## src/rtl/rc4_stream_ctrl_pkg.sv

```systemverilog
// Shared constants and state encoding for the rc4 keystream sequencer.
// KEY_SIZE must match the PRGA core's key length.
package rc4_stream_ctrl_pkg;

  localparam int KEY_SIZE = 16;
  localparam int BYTE_W   = 8;

  typedef enum logic [2:0] {
    CS_IDLE     = 3'd0,
    CS_CORE_RST = 3'd1,
    CS_KEYFEED  = 3'd2,
    CS_WARMUP   = 3'd3,
    CS_RUN      = 3'd4
  } ctrl_state_e;

  function automatic logic state_is_busy(input ctrl_state_e s);
    return (s == CS_CORE_RST) || (s == CS_KEYFEED) || (s == CS_WARMUP);
  endfunction

  // Core bytes are only meaningful once the key feed has completed.
  function automatic logic capture_enabled(input ctrl_state_e s);
    return (s == CS_WARMUP) || (s == CS_RUN);
  endfunction

endpackage

```

## src/rtl/rc4_ks_fifo.sv

```systemverilog
// Small keystream buffer: power-of-two depth, head visible combinationally,
// asynchronous clear plus a synchronous flush used on every restart.
module rc4_ks_fifo #(
  parameter int DEPTH = 4,
  parameter int W     = 8,
  localparam int AW   = $clog2(DEPTH)
) (
  input  logic          clk_i,
  input  logic          rst_ni,
  input  logic          flush_i,
  input  logic          push_i,
  input  logic          pop_i,
  input  logic [W-1:0]  din_i,
  output logic [W-1:0]  head_o,
  output logic          full_o,
  output logic          empty_o,
  output logic [AW:0]   count_o
);

  logic [W-1:0]  mem_q [DEPTH];
  logic [AW-1:0] wr_q;
  logic [AW-1:0] rd_q;
  logic [AW:0]   cnt_q;
  logic [AW:0]   cnt_d;
  logic          do_push;
  logic          do_pop;

  assign full_o  = (cnt_q == (AW+1)'(DEPTH));
  assign empty_o = (cnt_q == '0);

  // A push into a full buffer is still legal when the head leaves this cycle.
  assign do_push = push_i && !flush_i && (!full_o || pop_i);
  assign do_pop  = pop_i && !flush_i && !empty_o;

  always_comb begin
    cnt_d = cnt_q;
    case ({do_push, do_pop})
      2'b10:   cnt_d = cnt_q + 1'b1;
      2'b01:   cnt_d = cnt_q - 1'b1;
      default: cnt_d = cnt_q;
    endcase
  end

  always_ff @(posedge clk_i or negedge rst_ni) begin
    if (!rst_ni) begin
      wr_q  <= '0;
      rd_q  <= '0;
      cnt_q <= '0;
    end else if (flush_i) begin
      wr_q  <= '0;
      rd_q  <= '0;
      cnt_q <= '0;
    end else begin
      if (do_push) wr_q <= wr_q + 1'b1;
      if (do_pop)  rd_q <= rd_q + 1'b1;
      cnt_q <= cnt_d;
    end
  end

  always_ff @(posedge clk_i) begin
    if (do_push) mem_q[wr_q] <= din_i;
  end

  assign head_o  = mem_q[rd_q];
  assign count_o = cnt_q;

endmodule

```

## src/rtl/rc4_stream_ctrl.sv

```systemverilog
// Sequencer/arbiter in front of one rc4 PRGA core: rekeys the core, buffers
// its keystream and hands bytes to NREQ consumers round-robin.
module rc4_stream_ctrl #(
  parameter int KEY_SIZE   = rc4_stream_ctrl_pkg::KEY_SIZE,
  parameter int NREQ       = 2,
  parameter int FIFO_DEPTH = 4,
  localparam int KAW       = (KEY_SIZE > 1) ? $clog2(KEY_SIZE) : 1,
  localparam int PW        = (NREQ > 1) ? $clog2(NREQ) : 1,
  localparam int CW        = $clog2(FIFO_DEPTH) + 1
) (
  input  logic            clk_i,
  input  logic            rst_ni,
  input  logic            start_i,
  input  logic            key_wr_en_i,
  input  logic [KAW-1:0]  key_addr_i,
  input  logic [7:0]      key_data_i,
  output logic            busy_o,
  output logic            overrun_o,
  output logic            core_rst_o,
  output logic [7:0]      core_key_o,
  input  logic            core_ready_i,
  input  logic [7:0]      core_k_i,
  input  logic [NREQ-1:0] req_i,
  output logic [NREQ-1:0] gnt_o,
  output logic [7:0]      out_byte_o
);

  import rc4_stream_ctrl_pkg::*;

  ctrl_state_e    state_q;
  ctrl_state_e    state_d;
  logic [KAW-1:0] kidx_q;
  logic [KAW-1:0] kidx_d;
  logic           core_rst_q;
  logic           core_rst_d;
  logic [7:0]     core_key_q;
  logic [7:0]     core_key_d;
  logic           overrun_q;
  logic           overrun_d;
  logic [PW-1:0]  rr_q;
  logic [PW-1:0]  gidx;
  logic           gfound;
  logic [7:0]     key_buf_q [KEY_SIZE];

  logic           key_we;
  logic           capture;
  logic           pop;
  logic           fifo_full;
  logic           fifo_empty;
  logic [CW-1:0]  unused_fifo_count;
  logic [7:0]     fifo_head;

  // Sequencer next state; start wins everywhere except inside CORE_RST.
  always_comb begin
    state_d = state_q;
    kidx_d  = kidx_q;
    if (start_i && state_q != CS_CORE_RST) begin
      state_d = CS_CORE_RST;
    end else begin
      case (state_q)
        CS_CORE_RST: begin
          state_d = CS_KEYFEED;
          kidx_d  = '0;
        end
        CS_KEYFEED: begin
          if (kidx_q == KAW'(KEY_SIZE - 1)) state_d = CS_WARMUP;
          else                               kidx_d  = kidx_q + 1'b1;
        end
        CS_WARMUP: begin
          if (core_ready_i) state_d = CS_RUN;
        end
        default: state_d = state_q;
      endcase
    end
  end

  // Core-facing outputs are registered, so they are derived from the next state.
  assign core_rst_d = (state_d == CS_IDLE) || (state_d == CS_CORE_RST);
  assign core_key_d = (state_d == CS_KEYFEED) ? key_buf_q[kidx_d] : 8'h00;

  assign key_we  = key_wr_en_i
                && (state_q == CS_IDLE || state_q == CS_WARMUP || state_q == CS_RUN)
                && (32'(key_addr_i) < 32'(KEY_SIZE));
  assign capture = core_ready_i && capture_enabled(state_q);

  always_comb begin
    overrun_d = overrun_q;
    if (state_q == CS_CORE_RST)              overrun_d = 1'b0;
    else if (capture && fifo_full && !pop)   overrun_d = 1'b1;
  end

  always_ff @(posedge clk_i or negedge rst_ni) begin
    if (!rst_ni) begin
      state_q    <= CS_IDLE;
      kidx_q     <= '0;
      core_rst_q <= 1'b1;
      core_key_q <= 8'h00;
      overrun_q  <= 1'b0;
      rr_q       <= PW'(NREQ - 1);
    end else begin
      state_q    <= state_d;
      kidx_q     <= kidx_d;
      core_rst_q <= core_rst_d;
      core_key_q <= core_key_d;
      overrun_q  <= overrun_d;
      if (gfound) rr_q <= gidx;
    end
  end

  always_ff @(posedge clk_i or negedge rst_ni) begin
    if (!rst_ni) begin
      for (int i = 0; i < KEY_SIZE; i++) key_buf_q[i] <= 8'h00;
    end else if (key_we) begin
      key_buf_q[key_addr_i] <= key_data_i;
    end
  end

  // Round-robin: first requester after the last one served.
  always_comb begin
    gfound = 1'b0;
    gidx   = '0;
    gnt_o  = '0;
    if (state_q == CS_RUN && !fifo_empty) begin
      for (int k = 1; k <= NREQ; k++) begin
        if (!gfound && req_i[(int'(rr_q) + k) % NREQ]) begin
          gfound = 1'b1;
          gidx   = PW'((int'(rr_q) + k) % NREQ);
        end
      end
    end
    if (gfound) gnt_o[gidx] = 1'b1;
  end

  assign pop = gfound;

  rc4_ks_fifo #(
    .DEPTH (FIFO_DEPTH),
    .W     (BYTE_W)
  ) u_fifo (
    .clk_i   (clk_i),
    .rst_ni  (rst_ni),
    .flush_i (state_q == CS_CORE_RST),
    .push_i  (capture),
    .pop_i   (pop),
    .din_i   (core_k_i),
    .head_o  (fifo_head),
    .full_o  (fifo_full),
    .empty_o (fifo_empty),
    .count_o (unused_fifo_count)
  );

  assign busy_o     = state_is_busy(state_q);
  assign overrun_o  = overrun_q;
  assign core_rst_o = core_rst_q;
  assign core_key_o = core_key_q;
  assign out_byte_o = fifo_head;

endmodule

```

## config.mk

```make
export PLATFORM = asap7
export DESIGN_NAME = rc4_stream_ctrl
export DESIGN_NICKNAME = d
export VERILOG_FILES = /design/src/rtl/rc4_stream_ctrl_pkg.sv /design/src/rtl/rc4_ks_fifo.sv /design/src/rtl/rc4_stream_ctrl.sv
export SDC_FILE = /design/constraint.sdc
export NUM_CORES = 1
export LEC_CHECK = 0
export ABC_CLOCK_PERIOD_IN_PS = 680
export BUFFER_PORTS_ARGS = -buffer_cell BUFx4_ASAP7_75t_R
export CORE_ASPECT_RATIO = 1.5
export CORE_UTILIZATION = 45
export CORNER = WC
export CTS_CLUSTER_DIAMETER = 15
export DETAILED_ROUTE_END_ITERATION = 7
export PLACE_DENSITY_LB_ADDON = 0.08
export SYNTH_ARGS = -nofsm -noshare
export SYNTH_HDL_FRONTEND = slang
export SYNTH_SLANG_ARGS = --single-unit
```

## constraint.sdc

```tcl
# times in ps, capacitances in fF
create_clock -name clk_i -period 680 [get_ports clk_i]
set_input_delay 170 -clock clk_i [delete_from_list [all_inputs] [get_ports clk_i]]
set_output_delay 170 -clock clk_i [all_outputs]
set_load 1 [all_outputs]
```

==> impl_metrics.env, run 1 <==
export IMPL_status="completed"
export IMPL_ys_warn_count=1
export IMPL_power_density_mw_per_mm2=8470
export IMPL_dr_pass1_iters=4
export IMPL_final_cell_mix="AO21x1, NOR2x1, DFFASRHQNx1, TIEHIx1, INVx1"
export IMPL_place_inst=1302
export IMPL_drive_gt1_share_pct=21.6
export IMPL_synth_comb_area_leader="compound AO/OA/AOI/OAI gates"
export IMPL_ys_ff_latch=185
export IMPL_core_area_um2=308
export IMPL_dp_slack_ps=28.9
export IMPL_ys_types=39
export IMPL_syn_area_um2=141
export IMPL_rr_startpoint="kidx_q[0]$_DFF_PN0_"
export IMPL_n_antenna_cell=0
export IMPL_clock_sinks=185
export IMPL_drt_iter0_markers=289
export IMPL_cts_buffers=17
export IMPL_wl_m3_um=1890
export IMPL_reg2reg_slack_ps=73
export IMPL_yosys_area_share_simple_pct=20.0
export IMPL_critPathArrivalTime_ps=484
export IMPL_ant_nets=0
export IMPL_grt_util_all_layers_pct=10.5
export IMPL_cts_max_level=4
export IMPL_finalMaxSlewViolations=0
export IMPL_gp_congestion=0.583
export IMPL_cts_root_buf="BUFx8"
export IMPL_cts_tree="built"
export IMPL_grt_pass1_vias=8402
export IMPL_slew_headroom_pct=32.4
export IMPL_critPathRequiredTime_ps=510
export IMPL_syn_to_final_growth_pct=15.0
export IMPL_grt_max_degree=59
export IMPL_synth_xor_area_share_pct=0.341
export IMPL_routed_via_density=7.09
export IMPL_hp_class="in2async"
export IMPL_syn_avg_cell_area_um2=0.142
export IMPL_async_flop_share_pct=82.7
export IMPL_fmax_ghz=1.53
export IMPL_rsz0062_at_grt="false"
export IMPL_num_vias=9470
export IMPL_vdd_ir_drop_max_uv=2370
export IMPL_path_class="reg2out"
export IMPL_endpoint_kind="primary output"
export IMPL_path_clk_slew_ps=21
export IMPL_io_buffers=47
export IMPL_finalCriticalPeriod_ps=654
export IMPL_synth_adder_area_share_pct=0.745
export IMPL_mostFrequentLayoutCell="AO21x1"
export IMPL_drcViolationCount=0
export IMPL_regToRegEndpoint="core_key_o[0]$_DFF_PN0_"
export IMPL_nNetsFinal=1191
export IMPL_row_count=79
export IMPL_crit_path_start_kind="register"
export IMPL_critPathMaxFanout=9
export IMPL_avgRoutedWirePerCell_um=2.46
export IMPL_netlist_instances=990
export IMPL_r2r_cells=8
export IMPL_overflow=0
export IMPL_multi_input_area_um2=64.2
export IMPL_drt_total_wl_um=3290
export IMPL_clock_path_buffers=2
export IMPL_hpwlAfterDp_um=2330
export IMPL_worst_pin_slew_ps=216
export IMPL_die_x_um=16.5
export IMPL_final_cells=1335
export IMPL_synth_compound_area_share_pct=24.4
export IMPL_tns_ps=0
export IMPL_nFillCells=1639
export IMPL_dieArea_um2=389
export IMPL_setup_viol=0
export IMPL_clock_latency_ps=119
export IMPL_drv_cap=0
export IMPL_hold_viol_final=0
export IMPL_die_h_um=23.7
export IMPL_m4_length_um=224
export IMPL_m2Wirelength_um=1140
export IMPL_regArea_um2=67.3
export IMPL_leakage_nw=1600
export IMPL_skew_ps=12.1
export IMPL_ys_seq_area_share_pct=47.8
export IMPL_hold_buffers=0
export IMPL_yosys_most_used_dff="DFFASRHQNx1"
export IMPL_start_util_pct=45.8
export IMPL_grt_pass1_wl_um=4970
export IMPL_period_share_pct=96.1
export IMPL_num_io_pins=48
export IMPL_finalWorstSetupSlack_ps=26.4
[worst max path at each step]
| stage | startpoint | endpoint | cells past startpoint |
|---|---|---|---|
| 6_report | state_q[1]$_DFF_PN0_ | gnt_o[1] | 6 |
| 5_1_grt | state_q[1]$_DFF_PN0_ | gnt_o[1] | 6 |
| 4_1_cts | state_q[0]$_DFF_PN0_ | gnt_o[1] | 6 |
| 3_5_place_dp | start_i | core_key_o[0]$_DFF_PN0_ | 8 |
| 3_3_place_gp | start_i | core_key_o[0]$_DFF_PN0_ | 8 |
| 2_1_floorplan | start_i | core_key_o[0]$_DFF_PN0_ | 10 |
[routing by layer]
metal	GRT usage (%)	part of all wire [%]	vias up
M1	-	-	3560
M2	22.2	35	5414
M3	24.0	57	458
M4	2.59	6.8	38
M5	1.89	1.2	0
M6	0	0	0
M7	0	0	-
[registers in the layout, indices dropped and copies added (netlist names)]
| name | flops |
|---|---|
| rr_q | 1 |
| key_buf_q | 128 |
| u_fifo.count_o | 3 |
| core_rst_o | 1 |
| core_key_o | 8 |
| kidx_q | 4 |
| u_fifo.wr_q | 2 |
| u_fifo.mem_q | 32 |
| u_fifo.rd_q | 2 |
| state_q | 3 |
| overrun_o | 1 |
[worst max-delay path: stages (launching register included)]
cell and delay, ps:
DFFASRHQNx1 99, BUFx2 58, NAND2x1 40, OR2x2 46, NOR2x1 21, OA211x2 60, BUFx4 43
[per-stage QoR]
stage               power, mW  util [%]  instance area, um^2  hold slack (ps)
floorplan               0.994         -                  148              103
global placement         1.08      49.9                  154              105
detailed placement       1.08      49.9                  154              101
CTS                      1.38      52.7                  162             65.3
global route             1.42      52.7                  162             62.8
finish                   1.37      52.7                  162             62.3
[what timing repair did]
| item | in CTS | in global routing |
|---|---|---|
| setup buffers | 1 | 0 |
| gates resized for setup | 0 | 1 |
| endpoints found under the setup margin | 1 | 1 |
[cell type report]
class	instances	share of cell area [%]
Clock buffer	22	4.26
Clock inverter	10	0.962
Inverter	66	1.83
Multi-Input combinational cell	660	39.6
Sequential cell	185	41.5
Tap cell	158	2.84
Tie cell	153	4.13
Timing Repair Buffer	81	4.87
[cell usage after synthesis, types with 3 or more instances]
master | n | area share (%)
XNOR2x2 | 3 | 0.34
BUFx6f | 3 | 0.31
OR3x1 | 37 | 2.3
BUFx3 | 7 | 0.43
NAND2x1 | 13 | 0.81
AND2x2 | 29 | 1.8
BUFx2 | 65 | 3.4
DFFHQNx1 | 32 | 6.6
INVx1 | 63 | 2.0
AOI21x1 | 34 | 2.8
AO21x1 | 191 | 12
OR2x2 | 24 | 1.5
AOI22x1 | 23 | 2.4
AND3x1 | 19 | 1.2
AOI211x1 | 3 | 0.37
OA21x2 | 17 | 1.2
OR4x1 | 3 | 0.22
AO33x2 | 7 | 0.72
AND4x1 | 5 | 0.36
OA211x2 | 43 | 3.6
AO32x1 | 3 | 0.25
DFFASRHQNx1 | 153 | 41
INVx3 | 3 | 0.16
MAJx2 | 8 | 0.74
NOR2x1 | 181 | 11
OAI21x1 | 3 | 0.25
[cell families after synthesis]
| family | after synthesis |
|---|---|
| other cells | 1 |
| xor+xnor | 3 |
| simple gates | 318 |
| fa+ha+maj | 8 |
| buf+inv | 144 |
| flops | 185 |
| compound gates | 331 |
[where the power goes]
| group | total, mW | leakage [nW] | internal (mW) | switching, mW |
|---|---|---|---|---|
| Clock | 0.289 | 167 | 0.179 | 0.110 |
| Sequential | 0.549 | 488 | 0.443 | 0.105 |
| Combinational | 0.535 | 949 | 0.294 | 0.240 |
| Total | 1.37 | 1600 | 0.916 | 0.455 |
No activity file was read; power rests on OpenSTA's default activity.
==> run 2, diff against run 1 <==
==> constraint.sdc (replaced) <==
# times in ps, capacitances in fF
create_clock -name clk_i -period 680 [get_ports clk_i]
set_input_delay 68 -clock clk_i [delete_from_list [all_inputs] [get_ports clk_i]]
set_output_delay 68 -clock clk_i [all_outputs]
set_load 1 [all_outputs]
==> run 2 against run 1 <==
Clock skew shrank 2.5 ps. Cell area shrank 0.27%. Hold slack lost 49 ps. Maximum frequency grew 5.7%.
==> impl_metrics.env, run 2 (synthesized netlist as in run 1, its figures left out) <==
export IMPL_m4_length_um=204
export IMPL_ant_nets=0
export IMPL_die_h_um=23.7
export IMPL_gp_congestion=0.586
export IMPL_fin_area_um2=162
export IMPL_slew_headroom_pct=27.8
export IMPL_slowest_stage="DFFASRHQNx1"
export IMPL_drive_gt1_share_pct=21.9
export IMPL_overflow=0
export IMPL_setup_viol=0
export IMPL_drcViolationCount=0
export IMPL_finalMaxSlewViolations=0
export IMPL_regToRegEndpoint="core_key_o[2]$_DFF_PN0_"
export IMPL_leakage_nw=1590
export IMPL_crit_path_start_kind="register"
export IMPL_grt_pass1_vias=8639
export IMPL_critPathMaxFanout=24
export IMPL_dieArea_um2=389
export IMPL_avgRoutedWirePerCell_um=2.46
export IMPL_routed_via_density=7.13
export IMPL_fmax_ghz=1.62
export IMPL_mostFrequentLayoutCell="AO21x1"
export IMPL_die_x_um=16.5
export IMPL_hpwlAfterDp_um=2240
export IMPL_start_util_pct=45.8
export IMPL_endpoint_kind="register"
export IMPL_cts_tree="built"
export IMPL_hold_start="start_i"
export IMPL_path_cells="INVx3 -> OR4x1 -> BUFx3 -> AO21x1 -> BUFx2 -> OA211x2 -> AOI21x1 -> OR3x1 -> AO33x2"
export IMPL_path_clk_slew_ps=20
export IMPL_vdd_ir_drop_max_uv=2310
export IMPL_cts_buffers=17
export IMPL_drt_total_wl_um=3300
export IMPL_status="completed"
export IMPL_rr_startpoint="state_q[0]$_DFF_PN0_"
export IMPL_power_density_mw_per_mm2=8460
export IMPL_hp_class="in2reg"
export IMPL_drv_cap=0
export IMPL_max_stage_delay_ps=97
export IMPL_hold_slack_ps=13.2
export IMPL_skew_ps=9.60
export IMPL_drt_iter0_markers=274
export IMPL_clock_sinks=185
export IMPL_clock_latency_ps=117
export IMPL_clock_path_buffers=2
export IMPL_worst_pin_slew_ps=231
export IMPL_critPathArrivalTime_ps=698
export IMPL_place_area_um2=153
export IMPL_num_vias=9558
export IMPL_nNetsFinal=1196
export IMPL_syn_to_final_growth_pct=14.7
export IMPL_m2Wirelength_um=1170
export IMPL_hold_viol_final=0
export IMPL_reg2reg_slack_ps=62
export IMPL_r2r_cells=9
export IMPL_finalWorstSetupSlack_ps=61.9
export IMPL_core_area_um2=308
export IMPL_period_share_pct=90.9
export IMPL_grt_max_degree=84
export IMPL_grt_util_all_layers_pct=10.5
export IMPL_wl_m3_um=1830
export IMPL_n_antenna_cell=0
export IMPL_io_buffers=47
export IMPL_finalCriticalPeriod_ps=618
export IMPL_dr_pass1_iters=4
export IMPL_holdPathStages=3
export IMPL_critPathRequiredTime_ps=760
export IMPL_largest_reg_flops=128
export IMPL_regMostFlops="key_buf_q"
export IMPL_whs_endpoint="state_q[1]$_DFF_PN0_"
export IMPL_dp_slack_ps=78.3
export IMPL_final_cell_mix="AO21x1, NOR2x1, DFFASRHQNx1, TIEHIx1, INVx1"
export IMPL_cts_root_buf="BUFx8"
export IMPL_row_count=79
export IMPL_cts_max_level=4
export IMPL_num_io_pins=48
export IMPL_rsz0062_at_grt="false"
export IMPL_grt_pass1_wl_um=4990
export IMPL_power_mw=1.37
export IMPL_path_class="reg2reg"
export IMPL_tns_ps=0
run 2: worst max path at each step:
stage                         startpoint                       to  depth (start not counted)
floorplan           state_q[0]$_DFF_PN0_  core_key_o[3]$_DFF_PN0_                         11
global route        state_q[0]$_DFF_PN0_  core_key_o[2]$_DFF_PN0_                          9
global placement    state_q[0]$_DFF_PN0_  core_key_o[3]$_DFF_PN0_                          8
detailed placement  state_q[0]$_DFF_PN0_  core_key_o[2]$_DFF_PN0_                          9
CTS                 state_q[0]$_DFF_PN0_  core_key_o[2]$_DFF_PN0_                          9
finish              state_q[0]$_DFF_PN0_  core_key_o[2]$_DFF_PN0_                          9
run 2: where the power goes:
part / leakage [nW] / switching (mW) / total, mW / internal [mW]
clock network: 162 / 0.107 / 0.283 / 0.176
logic: 940 / 0.245 / 0.538 / 0.291
registers: 488 / 0.102 / 0.546 / 0.443
total: 1590 / 0.454 / 1.37 / 0.911
run 2: layout make-up:
type	instances	area, um^2
flip-flops and latches	185	67.3
multi-input cells	660	64.2
inverters	66	2.97
clock inverters	8	0.919
fillers	1605	146
clock buffers	24	6.94
well taps	158	4.61
tie cells	153	6.69
repair buffers	86	8.08
run 2: timing repair:
item,in CTS,in global routing
hold endpoints to repair,73,0
hold buffers,12,0
setup endpoints to repair,0,0
setup buffers,0,0
run 2: worst max-delay path: cells and delay by family (launching register included):
family,cells,cell delay [ps]
buffers and inverters,3,163
AOI/OAI and AO/OA,4,212
and+or+nand+nor,2,102
DFF,1,97
run 2: metrics by stage:
stage | utilization (%) | instances
finish | 52.6 | 1340
global route | 52.6 | 1340
CTS | 52.6 | 1340
detailed placement | 49.7 | 1296
global placement | 49.7 | 1296
floorplan | - | 1142
run 2: layer usage:
layer,up-vias,share of wire (%),global-route usage [%]
M3,442,55,23.7
M1,3570,-,-
M4,44,6.2,1.87
M5,2,2.9,3.19
M6,0,0.061,0
M7,-,0,0
M2,5500,35,22.2
==> run 3, diff against run 2 <==
--- a/config.mk
+++ b/config.mk
@@ -6,12 +6,12 @@
 export NUM_CORES = 1
 export LEC_CHECK = 0
 export ABC_CLOCK_PERIOD_IN_PS = 680
-export BUFFER_PORTS_ARGS = -buffer_cell BUFx4_ASAP7_75t_R
-export CORE_ASPECT_RATIO = 1.5
+export CORE_ASPECT_RATIO = 1.75
 export CORE_UTILIZATION = 45
 export CORNER = WC
 export CTS_CLUSTER_DIAMETER = 15
 export DETAILED_ROUTE_END_ITERATION = 7
+export DONT_BUFFER_PORTS = 1
 export PLACE_DENSITY_LB_ADDON = 0.08
 export SYNTH_ARGS = -nofsm -noshare
 export SYNTH_HDL_FRONTEND = slang
==> run 3 against run 2 <==
Total power down 3.8%. Cell area down 1.9%. Routed wire length down 2.8%. Final cell count down 0.97%. Maximum frequency down 0.22%. Clock power down 7.8%. Combinational power down 4.5%. Highest routed layer is now M5. Critical endpoint is now core_key_o[5]$_DFF_PN0_. Non-clock buffer count down 27. Die area up 0.34%. Largest power group unchanged. Count of clock-buffer cells in the layout unchanged. Global-route usage down 0.24 points.
==> impl_metrics.env, run 3 (synthesized netlist as in run 1, its figures left out) <==
export IMPL_hp_class="in2reg"
export IMPL_cts_tree="built"
export IMPL_endpoint_kind="register"
export IMPL_switchingPower_mw=0.437
export IMPL_mostFrequentLayoutCell="AO21x1"
export IMPL_finalCriticalPeriod_ps=619
export IMPL_drcViolationCount=0
export IMPL_nFillCells=1578
export IMPL_num_io_pins=48
export IMPL_syn_to_final_growth_pct=12.5
export IMPL_overflow=0
export IMPL_fmax_ghz=1.61
export IMPL_critPathMaxFanout=29
export IMPL_path_clk_slew_ps=20
export IMPL_clock_path_buffers=2
export IMPL_nNetsFinal=1169
export IMPL_swShare_pct=33.2
export IMPL_regArea_um2=67.3
export IMPL_hold_viol_final=0
export IMPL_ant_nets=0
export IMPL_routed_via_density=7.03
export IMPL_cts_root_buf="BUFx8"
export IMPL_die_x_um=15.4
export IMPL_hpwlAfterDp_um=2180
export IMPL_path_class="reg2reg"
export IMPL_rsz0062_at_grt="false"
export IMPL_finalWorstSetupSlack_ps=60.6
export IMPL_worst_pin_slew_ps=226
export IMPL_grt_max_degree=154
export IMPL_comb_power_share_pct=39.1
export IMPL_dieArea_um2=391
export IMPL_drt_iter0_markers=137
export IMPL_io_buffers=0
export IMPL_grt_util_all_layers_pct=10.3
export IMPL_final_cell_mix="AO21x1, NOR2x1, DFFASRHQNx1, TIEHIx1, INVx1"
export IMPL_avgRoutedWirePerCell_um=2.42
export IMPL_die_h_um=25.4
export IMPL_clock_latency_ps=118
export IMPL_row_count=86
export IMPL_n_antenna_cell=0
export IMPL_p_clk_share_pct=19.8
export IMPL_regMostFlops="key_buf_q"
export IMPL_dp_slack_ps=82.1
export IMPL_grt_pass1_wl_um=4830
export IMPL_pwr_share_seq_pct=41.1
export IMPL_critPathRequiredTime_ps=780
export IMPL_crit_path_start_kind="register"
export IMPL_start_util_pct=45.5
export IMPL_core_area_um2=310
export IMPL_multi_input_area_um2=64.2
export IMPL_drive_gt1_share_pct=20.1
export IMPL_leakage_nw=1510
export IMPL_drt_total_wl_um=3210
export IMPL_vdd_ir_drop_max_uv=2340
export IMPL_cts_max_level=4
export IMPL_period_share_pct=91.1
export IMPL_power_density_mw_per_mm2=8290
export IMPL_critPathArrivalTime_ps=719
export IMPL_slew_headroom_pct=29.4
export IMPL_drv_cap=0
export IMPL_num_vias=9323
export IMPL_largest_reg_flops=128
export IMPL_grt_pass1_vias=8212
export IMPL_setup_viol=0
export IMPL_clock_sinks=185
export IMPL_cts_buffers=17
export IMPL_dr_pass1_iters=3
export IMPL_power_internal_mw=0.877
export IMPL_status="completed"
export IMPL_tns_ps=0
export IMPL_finalMaxSlewViolations=0
export IMPL_gp_congestion=0.551
export IMPL_skew_ps=11.8
[run 3: changes by cell type in the layout (fill, tap and decap cells not counted), sizes merged]
| cell | previous run | this run |
|---|---|---|
| BUF | 110 | 83 |
| CKINVDC | 1 | 0 |
| INV | 73 | 74 |
[run 3: metrics by stage]
step | util [%] | area [um^2] | hold slack (ps) | cells | power [mW]
after global routing | 51.2 | 159 | 2.67 | 1327 | 1.36
after floorplan | - | 148 | 25.2 | 1142 | 0.994
after CTS | 50.9 | 158 | 2.66 | 1323 | 1.32
after global placement | 47.7 | 148 | 52.6 | 1256 | 1.04
final | 51.2 | 159 | 7.18 | 1327 | 1.32
after detailed placement | 47.7 | 148 | 52.8 | 1256 | 1.04
[run 3: cell type report]
| type | instances | share of cell area (%) |
|---|---|---|
| clock buffers | 24 | 3.94 |
| clock inverters | 8 | 0.469 |
| inverters | 66 | 1.88 |
| multi-input cells | 660 | 40.5 |
| flip-flops and latches | 185 | 42.4 |
| well taps | 172 | 3.16 |
| tie cells | 153 | 4.22 |
| repair buffers | 59 | 3.44 |
[run 3: path summary, 6_finish.rpt]
kind / slack [ps] / startpoint / cells after the start / end
min reg2reg: 107 / u_fifo.mem_q[0][3]$_DFFE_PP_ / 2 / u_fifo.mem_q[0][3]$_DFFE_PP_
max: 61 / state_q[0]$_DFF_PN0_ / 9 / core_key_o[5]$_DFF_PN0_
max in group asynchronous: 516 / rst_ni / 4 / core_rst_o$_DFF_PN1_
min: 7 / start_i / 3 / state_q[1]$_DFF_PN0_
max reg2reg: 61 / state_q[0]$_DFF_PN0_ / 9 / core_key_o[5]$_DFF_PN0_
min in group asynchronous: 12 / rst_ni / 3 / key_buf_q[55]$_DFFE_PN0P_
[run 3: worst max-delay path, cell delays in order, from the launching register on]
cell	delay [ps]
DFFASRHQNx1	97
INVx3	27
OR4x1	75
AOI21x1	52
NOR2x2	38
INVx3	61
BUFx6f	70
AOI22x1	39
OR3x1	55
AO33x2	65
[run 3: timing repair]
item                      in CTS  in global routing
hold buffers                  35                  2
setup buffers                  0                  0
hold endpoints to repair     318                 37
[run 3: routing by layer]
layer / track usage [%] / wire, um / vias up
M6: 0 / 0 / 0
M2: 21.5 / 1110 / 5354
M7: 0 / 0 / -
M5: 1.94 / 35 / 0
M3: 23.6 / 1850 / 426
M4: 2.33 / 212 / 27
M1: - / - / 3516
[run 3: power groups by stage]
stage	Clock, mW	Sequential [mW]	Combinational [mW]
finish	0.261	0.541	0.514
detailed placement	0	0.545	0.494
CTS	0.265	0.541	0.513
global placement	0	0.546	0.490
global route	0.273	0.548	0.540
floorplan	0	0.529	0.465
